--- config.mk ---
export PLATFORM = asap7
export DESIGN_NAME = llc_req_sched
export DESIGN_NICKNAME = d
export VERILOG_FILES = /design/src/rtl/llc_req_sched_pkg.sv /design/src/rtl/llc_req_sched_pick.sv /design/src/rtl/llc_req_sched.sv
export SDC_FILE = /design/constraint.sdc
export NUM_CORES = 1
export LEC_CHECK = 0
export BUFFER_PORTS_ARGS = -buffer_cell BUFx2_ASAP7_75t_R
export CORE_UTILIZATION = 45
export CORNER = WC
export DETAILED_ROUTE_END_ITERATION = 10
export HOLD_SLACK_MARGIN = 5.0
export MAX_ROUTING_LAYER = M5
export PLACE_DENSITY = 0.8
export SETUP_SLACK_MARGIN = 15.0
export SYNTH_ARGS = -nofsm -noshare
export SYNTH_HDL_FRONTEND = slang
export SYNTH_SLANG_ARGS = --single-unit
--- constraint.sdc ---
# times in ps, capacitances in fF
create_clock -name clk -period 360 [get_ports clk]
set_input_delay 36 -clock clk [delete_from_list [all_inputs] [get_ports clk]]
set_output_delay 36 -clock clk [all_outputs]
set_load 10 [all_outputs]
--- src/rtl/llc_req_sched_pkg.sv ---
// Source encoding shared by the LLC request scheduler: one-hot grant vector,
// bit indices per source, and the scheduler FSM state constants.
package llc_req_sched_pkg;

  localparam int SRC_N       = 5;
  localparam int SRC_RST_TB  = 0;
  localparam int SRC_MEM_RSP = 1;
  localparam int SRC_RSP     = 2;
  localparam int SRC_REQ     = 3;
  localparam int SRC_DMA     = 4;

  typedef logic [SRC_N-1:0] src_onehot_t;

  localparam src_onehot_t SRC_NONE       = 5'b00000;
  localparam src_onehot_t SRC_OH_RST_TB  = 5'b00001;
  localparam src_onehot_t SRC_OH_MEM_RSP = 5'b00010;
  localparam src_onehot_t SRC_OH_RSP     = 5'b00100;
  localparam src_onehot_t SRC_OH_REQ     = 5'b01000;
  localparam src_onehot_t SRC_OH_DMA     = 5'b10000;

  localparam logic [0:0] STATE_IDLE = 1'b0;
  localparam logic [0:0] STATE_BUSY = 1'b1;

endpackage

--- src/rtl/llc_req_sched_pick.sv ---
// Combinational winner selection: fixed priority with starvation promotion of
// req and a round-robin tie-break between req and dma.
module llc_sched_pick
  import llc_req_sched_pkg::*;
(
  input  logic [SRC_N-1:0] elig_i,
  input  logic             rr_dma_first_i,
  input  logic             promote_i,
  output logic [SRC_N-1:0] winner_o
);

  always_comb begin
    winner_o = SRC_NONE;
    if (elig_i[SRC_RST_TB]) begin
      winner_o = SRC_OH_RST_TB;
    end else if (elig_i[SRC_MEM_RSP]) begin
      winner_o = SRC_OH_MEM_RSP;
    end else if (promote_i && elig_i[SRC_REQ]) begin
      winner_o = SRC_OH_REQ;
    end else if (elig_i[SRC_RSP]) begin
      winner_o = SRC_OH_RSP;
    end else if (elig_i[SRC_REQ] && elig_i[SRC_DMA]) begin
      winner_o = rr_dma_first_i ? SRC_OH_DMA : SRC_OH_REQ;
    end else if (elig_i[SRC_REQ]) begin
      winner_o = SRC_OH_REQ;
    end else if (elig_i[SRC_DMA]) begin
      winner_o = SRC_OH_DMA;
    end
  end

endmodule

--- src/rtl/llc_req_sched.sv ---
// LLC request scheduler: arbitrates five sources into the LLC pipeline, one
// transaction in flight at a time, with starvation protection for req_in.
module llc_req_sched
  import llc_req_sched_pkg::*;
#(
  parameter int STARVE_MAX = 15
) (
  input  logic       clk,
  input  logic       rst,
  input  logic       rst_tb_valid,
  input  logic       llc_mem_rsp_valid,
  input  logic       llc_rsp_in_valid,
  input  logic       llc_req_in_valid,
  input  logic       llc_dma_req_in_valid,
  output logic       rst_tb_ready,
  output logic       llc_mem_rsp_ready,
  output logic       llc_rsp_in_ready,
  output logic       llc_req_in_ready,
  output logic       llc_dma_req_in_ready,
  input  logic       req_blocked,
  input  logic       mshr_avail,
  input  logic       core_idle,
  input  logic       core_done,
  output logic [4:0] grant,
  output logic       grant_valid
);

  logic [0:0]       state_q, state_d;
  logic [SRC_N-1:0] grant_q, grant_d;
  logic             rr_q, rr_d;
  logic [3:0]       starve_q, starve_d;

  logic [SRC_N-1:0] elig;
  logic [SRC_N-1:0] winner;
  logic [SRC_N-1:0] ready_vec;
  logic             is_idle;
  logic             promote;
  logic             transfer;

  assign is_idle = (state_q == STATE_IDLE);
  assign promote = (int'(starve_q) == STARVE_MAX);

  assign elig[SRC_RST_TB]  = rst_tb_valid;
  assign elig[SRC_MEM_RSP] = llc_mem_rsp_valid;
  assign elig[SRC_RSP]     = llc_rsp_in_valid;
  assign elig[SRC_REQ]     = llc_req_in_valid & ~req_blocked & mshr_avail;
  assign elig[SRC_DMA]     = llc_dma_req_in_valid & ~req_blocked;

  llc_sched_pick u_pick (
    .elig_i         (elig),
    .rr_dma_first_i (rr_q),
    .promote_i      (promote),
    .winner_o       (winner)
  );

  // Winner is already gated by eligibility, so a ready always implies a transfer.
  assign ready_vec = winner & {SRC_N{is_idle & core_idle}};
  assign transfer  = |ready_vec;

  assign rst_tb_ready         = ready_vec[SRC_RST_TB];
  assign llc_mem_rsp_ready    = ready_vec[SRC_MEM_RSP];
  assign llc_rsp_in_ready     = ready_vec[SRC_RSP];
  assign llc_req_in_ready     = ready_vec[SRC_REQ];
  assign llc_dma_req_in_ready = ready_vec[SRC_DMA];

  assign grant       = grant_q;
  assign grant_valid = (state_q == STATE_BUSY);

  always_comb begin
    state_d  = state_q;
    grant_d  = grant_q;
    rr_d     = rr_q;
    starve_d = starve_q;

    if (is_idle) begin
      if (transfer) begin
        state_d = STATE_BUSY;
        grant_d = winner;
        if (winner[SRC_REQ]) rr_d = 1'b1;
        if (winner[SRC_DMA]) rr_d = 1'b0;
      end
    end else if (core_done) begin
      state_d = STATE_IDLE;
      grant_d = SRC_NONE;
    end

    // Saturating count of IDLE cycles where req could have gone but did not.
    if (!llc_req_in_valid || ready_vec[SRC_REQ]) begin
      starve_d = 4'd0;
    end else if (is_idle && elig[SRC_REQ] && (starve_q != 4'hF)) begin
      starve_d = starve_q + 4'd1;
    end
  end

  always_ff @(posedge clk or negedge rst) begin
    if (!rst) begin
      state_q  <= STATE_IDLE;
      grant_q  <= SRC_NONE;
      rr_q     <= 1'b0;
      starve_q <= 4'd0;
    end else begin
      state_q  <= state_d;
      grant_q  <= grant_d;
      rr_q     <= rr_d;
      starve_q <= starve_d;
    end
  end

endmodule
* After elaboration in Yosys (flattened, before gate mapping) *
Cells that the tools add are included.

word-level totals
  bits of input ports = 11
  output and inout bits = 11
  flip-flop bits (word level) = 11
  logic and storage cells = 45

operators by class
  bitwise gates (word level) = 7
  equality and inequality tests = 3
  multiplexer cells = 18
  $add $sub $neg = 1
  reductions and logical operators = 12

operators by type and width
  kind                                           number
  two-way mux 5 bit                              11
  two-way mux 4 bit                              2
  nonzero test 2 bit                             3
  bitwise AND 5 bit                              1
  two-way mux 1 bit                              5
  OR reduction 5 bit                             1
  adder 4 x 1 -> 4 bit, second input constant    1
  bitwise AND 1 bit                              4
  == test 4 x 1 -> 1 bit, second input constant  1
  logical AND 1 bit                              4
  inequality test 4 bit, second input constant   1
  AND reduction 3 bit                            1
  inequality test 2 bit, second input constant   1
  inverter 1 bit                                 2
  AND reduction 2 bit                            1
  logical NOT 1 bit                              1
  logical OR 1 bit                               1

* Logic depth before layout (Yosys ltp) *
  word-level depth = 13
  gate-level depth with buffers = 7
  gate-level depth less buffers = 5

* Modules after synthesis *
Synthesis repeated with hierarchy kept, for this count alone.

second synthesis, totals
  cell total of the unflattened synthesis = 79
  area total of the unflattened synthesis = 10.016 µm²

by module, submodules not included
  module          seq. area each (µm²)  area each (µm²)  instances  cells each
  llc_req_sched   4.170                 8.806            1          66
  llc_sched_pick  0.000                 1.210            1          13

* Least setup slack after synthesis *
Ideal clock, no wire load.

  path kind = reg-to-reg
  start point = register starve_q[1]
  end point = register rr_q
  data required time = 321.0 ps
  setup slack = -43.5 ps
  setup time = 39.0 ps
  stages on the path, launching flop included = 7
  data arrival time = 364.5 ps
  cells stage by stage = DFFASRHQNx1 -> OR4x1 -> OR3x1 -> AND3x1 -> BUFx6f -> AO21x1 -> AOI211x1

on the way
  word-level cells in the longest chain between the ends = 8
  elaborated cells between the ends (all ways) = 10
  those cells by class = eq/ne: 1; mux: 4; bitwise: 1; reduce/logical: 4

RTL lines
  what                                  line                      RTL
  start: declaration                    llc_req_sched.sv:31       logic [3:0] starve_q, starve_d;
  start signal: assignment              llc_req_sched.sv:105      starve_q <= starve_d;
  == test 4 x 1 -> 1 bit                llc_req_sched.sv:41       assign promote = (int'(starve_q) == STARVE_MAX);
  logical AND 1 bit                     llc_req_sched_pick.sv:18  end else if (promote_i && elig_i[SRC_REQ]) begin
  two-way mux 5 bit                     llc_req_sched_pick.sv:18
  two-way mux 5 bit                     llc_req_sched_pick.sv:16  end else if (elig_i[SRC_MEM_RSP]) begin
  two-way mux 5 bit                     llc_req_sched_pick.sv:14  if (elig_i[SRC_RST_TB]) begin
  bitwise AND 5 bit                     llc_req_sched.sv:57       assign ready_vec = winner & {SRC_N{is_idle & core_idle}};
  named net llc_dma_req_in_ready        llc_req_sched.sv:19       output logic llc_dma_req_in_ready,
  OR reduction 5 bit                    llc_req_sched.sv:58       assign transfer = |ready_vec;
  AND reduction 3 bit (no source line)  --
  end signal: assignment                llc_req_sched.sv:104      rr_q <= rr_d;
  end: declaration                      llc_req_sched.sv:30       logic rr_q, rr_d;

The timed path passes the listed nets, and every way through them passes these cells.
A chain may end at the register's enable or synchronous reset.

* Worst setup path in the final report *
  start point = register starve_q[3]
  end point = output llc_req_in_ready

on the way
  word-level cells in the longest chain between the ends = 6

RTL lines
  what                    line                      RTL
  == test 4 x 1 -> 1 bit  llc_req_sched.sv:41
  logical AND 1 bit       llc_req_sched_pick.sv:18
  two-way mux 5 bit       llc_req_sched_pick.sv:18
  two-way mux 5 bit       llc_req_sched_pick.sv:16
  two-way mux 5 bit       llc_req_sched_pick.sv:14
  bitwise AND 5 bit       llc_req_sched.sv:57
  end: declaration        llc_req_sched.sv:18       output logic llc_req_in_ready,

Every way passes these cells.

==> flow_summary.json <==
{
  "routed.top_layer": "M5",
  "io_pins": 22,
  "wl_m2_um": 79,
  "route.m3.wl_um": 106,
  "dpl.hpwl_um": 167,
  "area_growth_syn_to_layout_pct": 63.3,
  "maxSlewViolCount": 0,
  "h-tree-depth": 1,
  "core_region_area_um2": 21.6,
  "fin_skew_ps": 3.74,
  "worst_slack_ps": -42.9,
  "rsz0062_at_grt": "true",
  "cts_root_buffer": "BUFx2",
  "nNetsFinal": 154,
  "cp.required_ps": 324,
  "crit_chain": "OR4x1 > BUFx3 > AOI211x1 > AND2x4 > BUFx12f",
  "die_y_um": 6.72,
  "cp_max_fo": 3,
  "clkTransAtPathRegs_ps": 32,
  "syn-cell-area_um2": 10.0,
  "postRouteAntennaNets": 0,
  "yosysUniqueCellTypes": 19,
  "worst_setup_path_start_kind": "flop",
  "status": "complete, but fails checks",
  "clockBufferDepth": 2,
  "nFillCells": 92,
  "cts_tree": "built",
  "cts_buffers": 3,
  "end_kind": "output pin",
  "viasPerCell": 5.44,
  "drtIter0Drc": 10,
  "routabilityCongestion": 0.527,
  "slew-limit-headroom": 0.747,
  "gr-total-overflow": 0,
  "synth_area_leaders": "DFFASRHQNx1, AO21x1, NOR2x1",
  "wl_per_cell_um": 1.27,
  "grt_max_degree": 12,
  "synth_top_cell_by_area": "DFFASRHQNx1",
  "final_area_um2": 16.4,
  "start_util": 0.466,
  "cts.sinks": 11,
  "yosysSeqAreaShare": 0.415,
  "synth.avg_cell_area_um2": 0.130,
  "ir_drop_v": 0.00142,
  "port_buffers": 21,
  "synth_common_cells": "INVx1, DFFASRHQNx1, AO21x1, NOR2x1, AND2x2",
  "slowest_delay_ps": 97,
  "n_antenna_cell": 0,
  "die_area_um2": 45.2,
  "clock_latency_ps": 59,
  "timing.max_cap.violations": 0,
  "num_vias": 958,
  "finalSetupTns_ps": -339,
  "ys.flop_type": "DFFASRHQNx1",
  "syn_inst": 77,
  "synth_top_cell_area_share": 0.415,
  "grtUsageTotal": 0.0866,
  "hold_class": "in -> reg",
  "power.density_nw_per_um2": 4240,
  "synth-async-reset-ratio": 1.00,
  "crit_slowest_cell": "DFFASRHQNx1",
  "finalHoldViolCount": 0,
  "num_rows": 17,
  "chipWidth_um": 6.72,
  "utilization": 0.761,
  "drc": 0,
  "drive_above_1_share": 0.507,
  "first_pass_iters": 2,
  "placed_area_um2": 14.0,
  "violations": "setup timing",
  "worst_pin_slew_ps": 80.8,
  "synth_most_common_cell": "INVx1",
  "routed_wl_um": 224,
  "setup_viol_count_final": 13,
  "grt_pass1_wl_um": 369,
  "fin_crit_sh": 1.12,
  "yosysWarningCount": 1,
  "arrival_ps": 367,
  "wl_m4_um": 29,
  "fmax_mhz": 2480,
  "layout_min_cycle_time_ps": 403,
  "leakagePower_nw": 229,
  "crit_type": "reg -> out",
  "first_global_vias": 846,
  "ys_seq_elements": 11
}
## kinds of logic after synthesis
kind of cell           synth area share
AND/OR/NAND/NOR                   0.241
AO/OA/AOI/OAI                     0.224
flip-flops                        0.415
other                           0.00435
XOR/XNOR                         0.0319
buffers and inverters            0.0842
## layout by cell type, fill, tap and decap left out, drive strengths merged, types with 6 or more instances in the layout
| cell | count |
|---|---|
| DFFASRHQN | 11 |
| AND2 | 7 |
| INV | 14 |
| BUF | 57 |
| TIEHI | 11 |
| AND3 | 6 |
| NOR2 | 8 |
| AO21 | 8 |
## through the flow
step           hold slack (ps)  power, mW  cells  setup slack [ps]
6_report                  9.33     0.0696    176             -42.9
5_1_grt                   8.55     0.0716    176             -54.5
4_1_cts                   9.25     0.0677    172             -38.8
3_5_place_dp              45.8     0.0479    156             -3.66
3_3_place_gp              45.0     0.0477    156              4.28
2_1_floorplan             7.75     0.0400     87             -43.5
## critical path: cells and delay by family, from the launching register on
kind                   cells  cell delay, ps
DFF                        1              97
and+or+nand+nor            2             111
buffers and inverters      2              65
AOI/OAI and AO/OA          1              34
## what timing repair did
item,CTS,global route
setup endpoints to repair,11,15
pin swaps,10,5
endpoints found under the hold margin,12,0
setup buffers,9,4
gates cloned,0,0
hold buffers,3,0
gates resized for setup,18,11
## final cells by class
cell class | instances | area, um^2 | share of cell area
clock buffers | 4 | 0.292 | 0.0178
inverters | 14 | 0.612 | 0.0373
multi-input cells | 49 | 5.19 | 0.316
flip-flops and latches | 11 | 4.17 | 0.254
well taps | 34 | 0.991 | 0.0604
tie cells | 11 | 0.481 | 0.0293
repair buffers | 53 | 4.67 | 0.284
## report_power, final
group | internal [mW] | total (mW) | switching, mW
Clock | 0.00874 | 0.0180 | 0.00928
Combinational | 0.0119 | 0.0302 | 0.0181
Sequential | 0.0200 | 0.0214 | 0.00131
## metal layers
| layer | vias to the layer above | global-route usage |
|---|---|---|
| M7 | - | - |
| M6 | 0 | - |
| M5 | 0 | 0.0279 |
| M4 | 17 | 0.0233 |
| M3 | 85 | 0.126 |
| M2 | 486 | 0.149 |
| M1 | 370 | - |
## state kept, by name (all words and copies together) (netlist names)
name,count
grant,5
grant_valid,1
rr_q,1
starve_q,4
## path summary, 6_finish.rpt
path | end | slack [ps] | cells after the start | startpoint
hold / removal | grant_valid | 9 | 3 | core_done
setup / recovery | llc_req_in_ready | -43 | 5 | starve_q[3]
min in group asynchronous | grant_valid | 21 | 3 | rst
setup reg to reg | starve_q[0] | -41 | 7 | starve_q[3]
max in group asynchronous | grant[3] | 313 | 3 | rst
hold reg to reg | grant[1] | 115 | 2 | grant[1]
No activity file was read; power rests on OpenSTA's default activity.
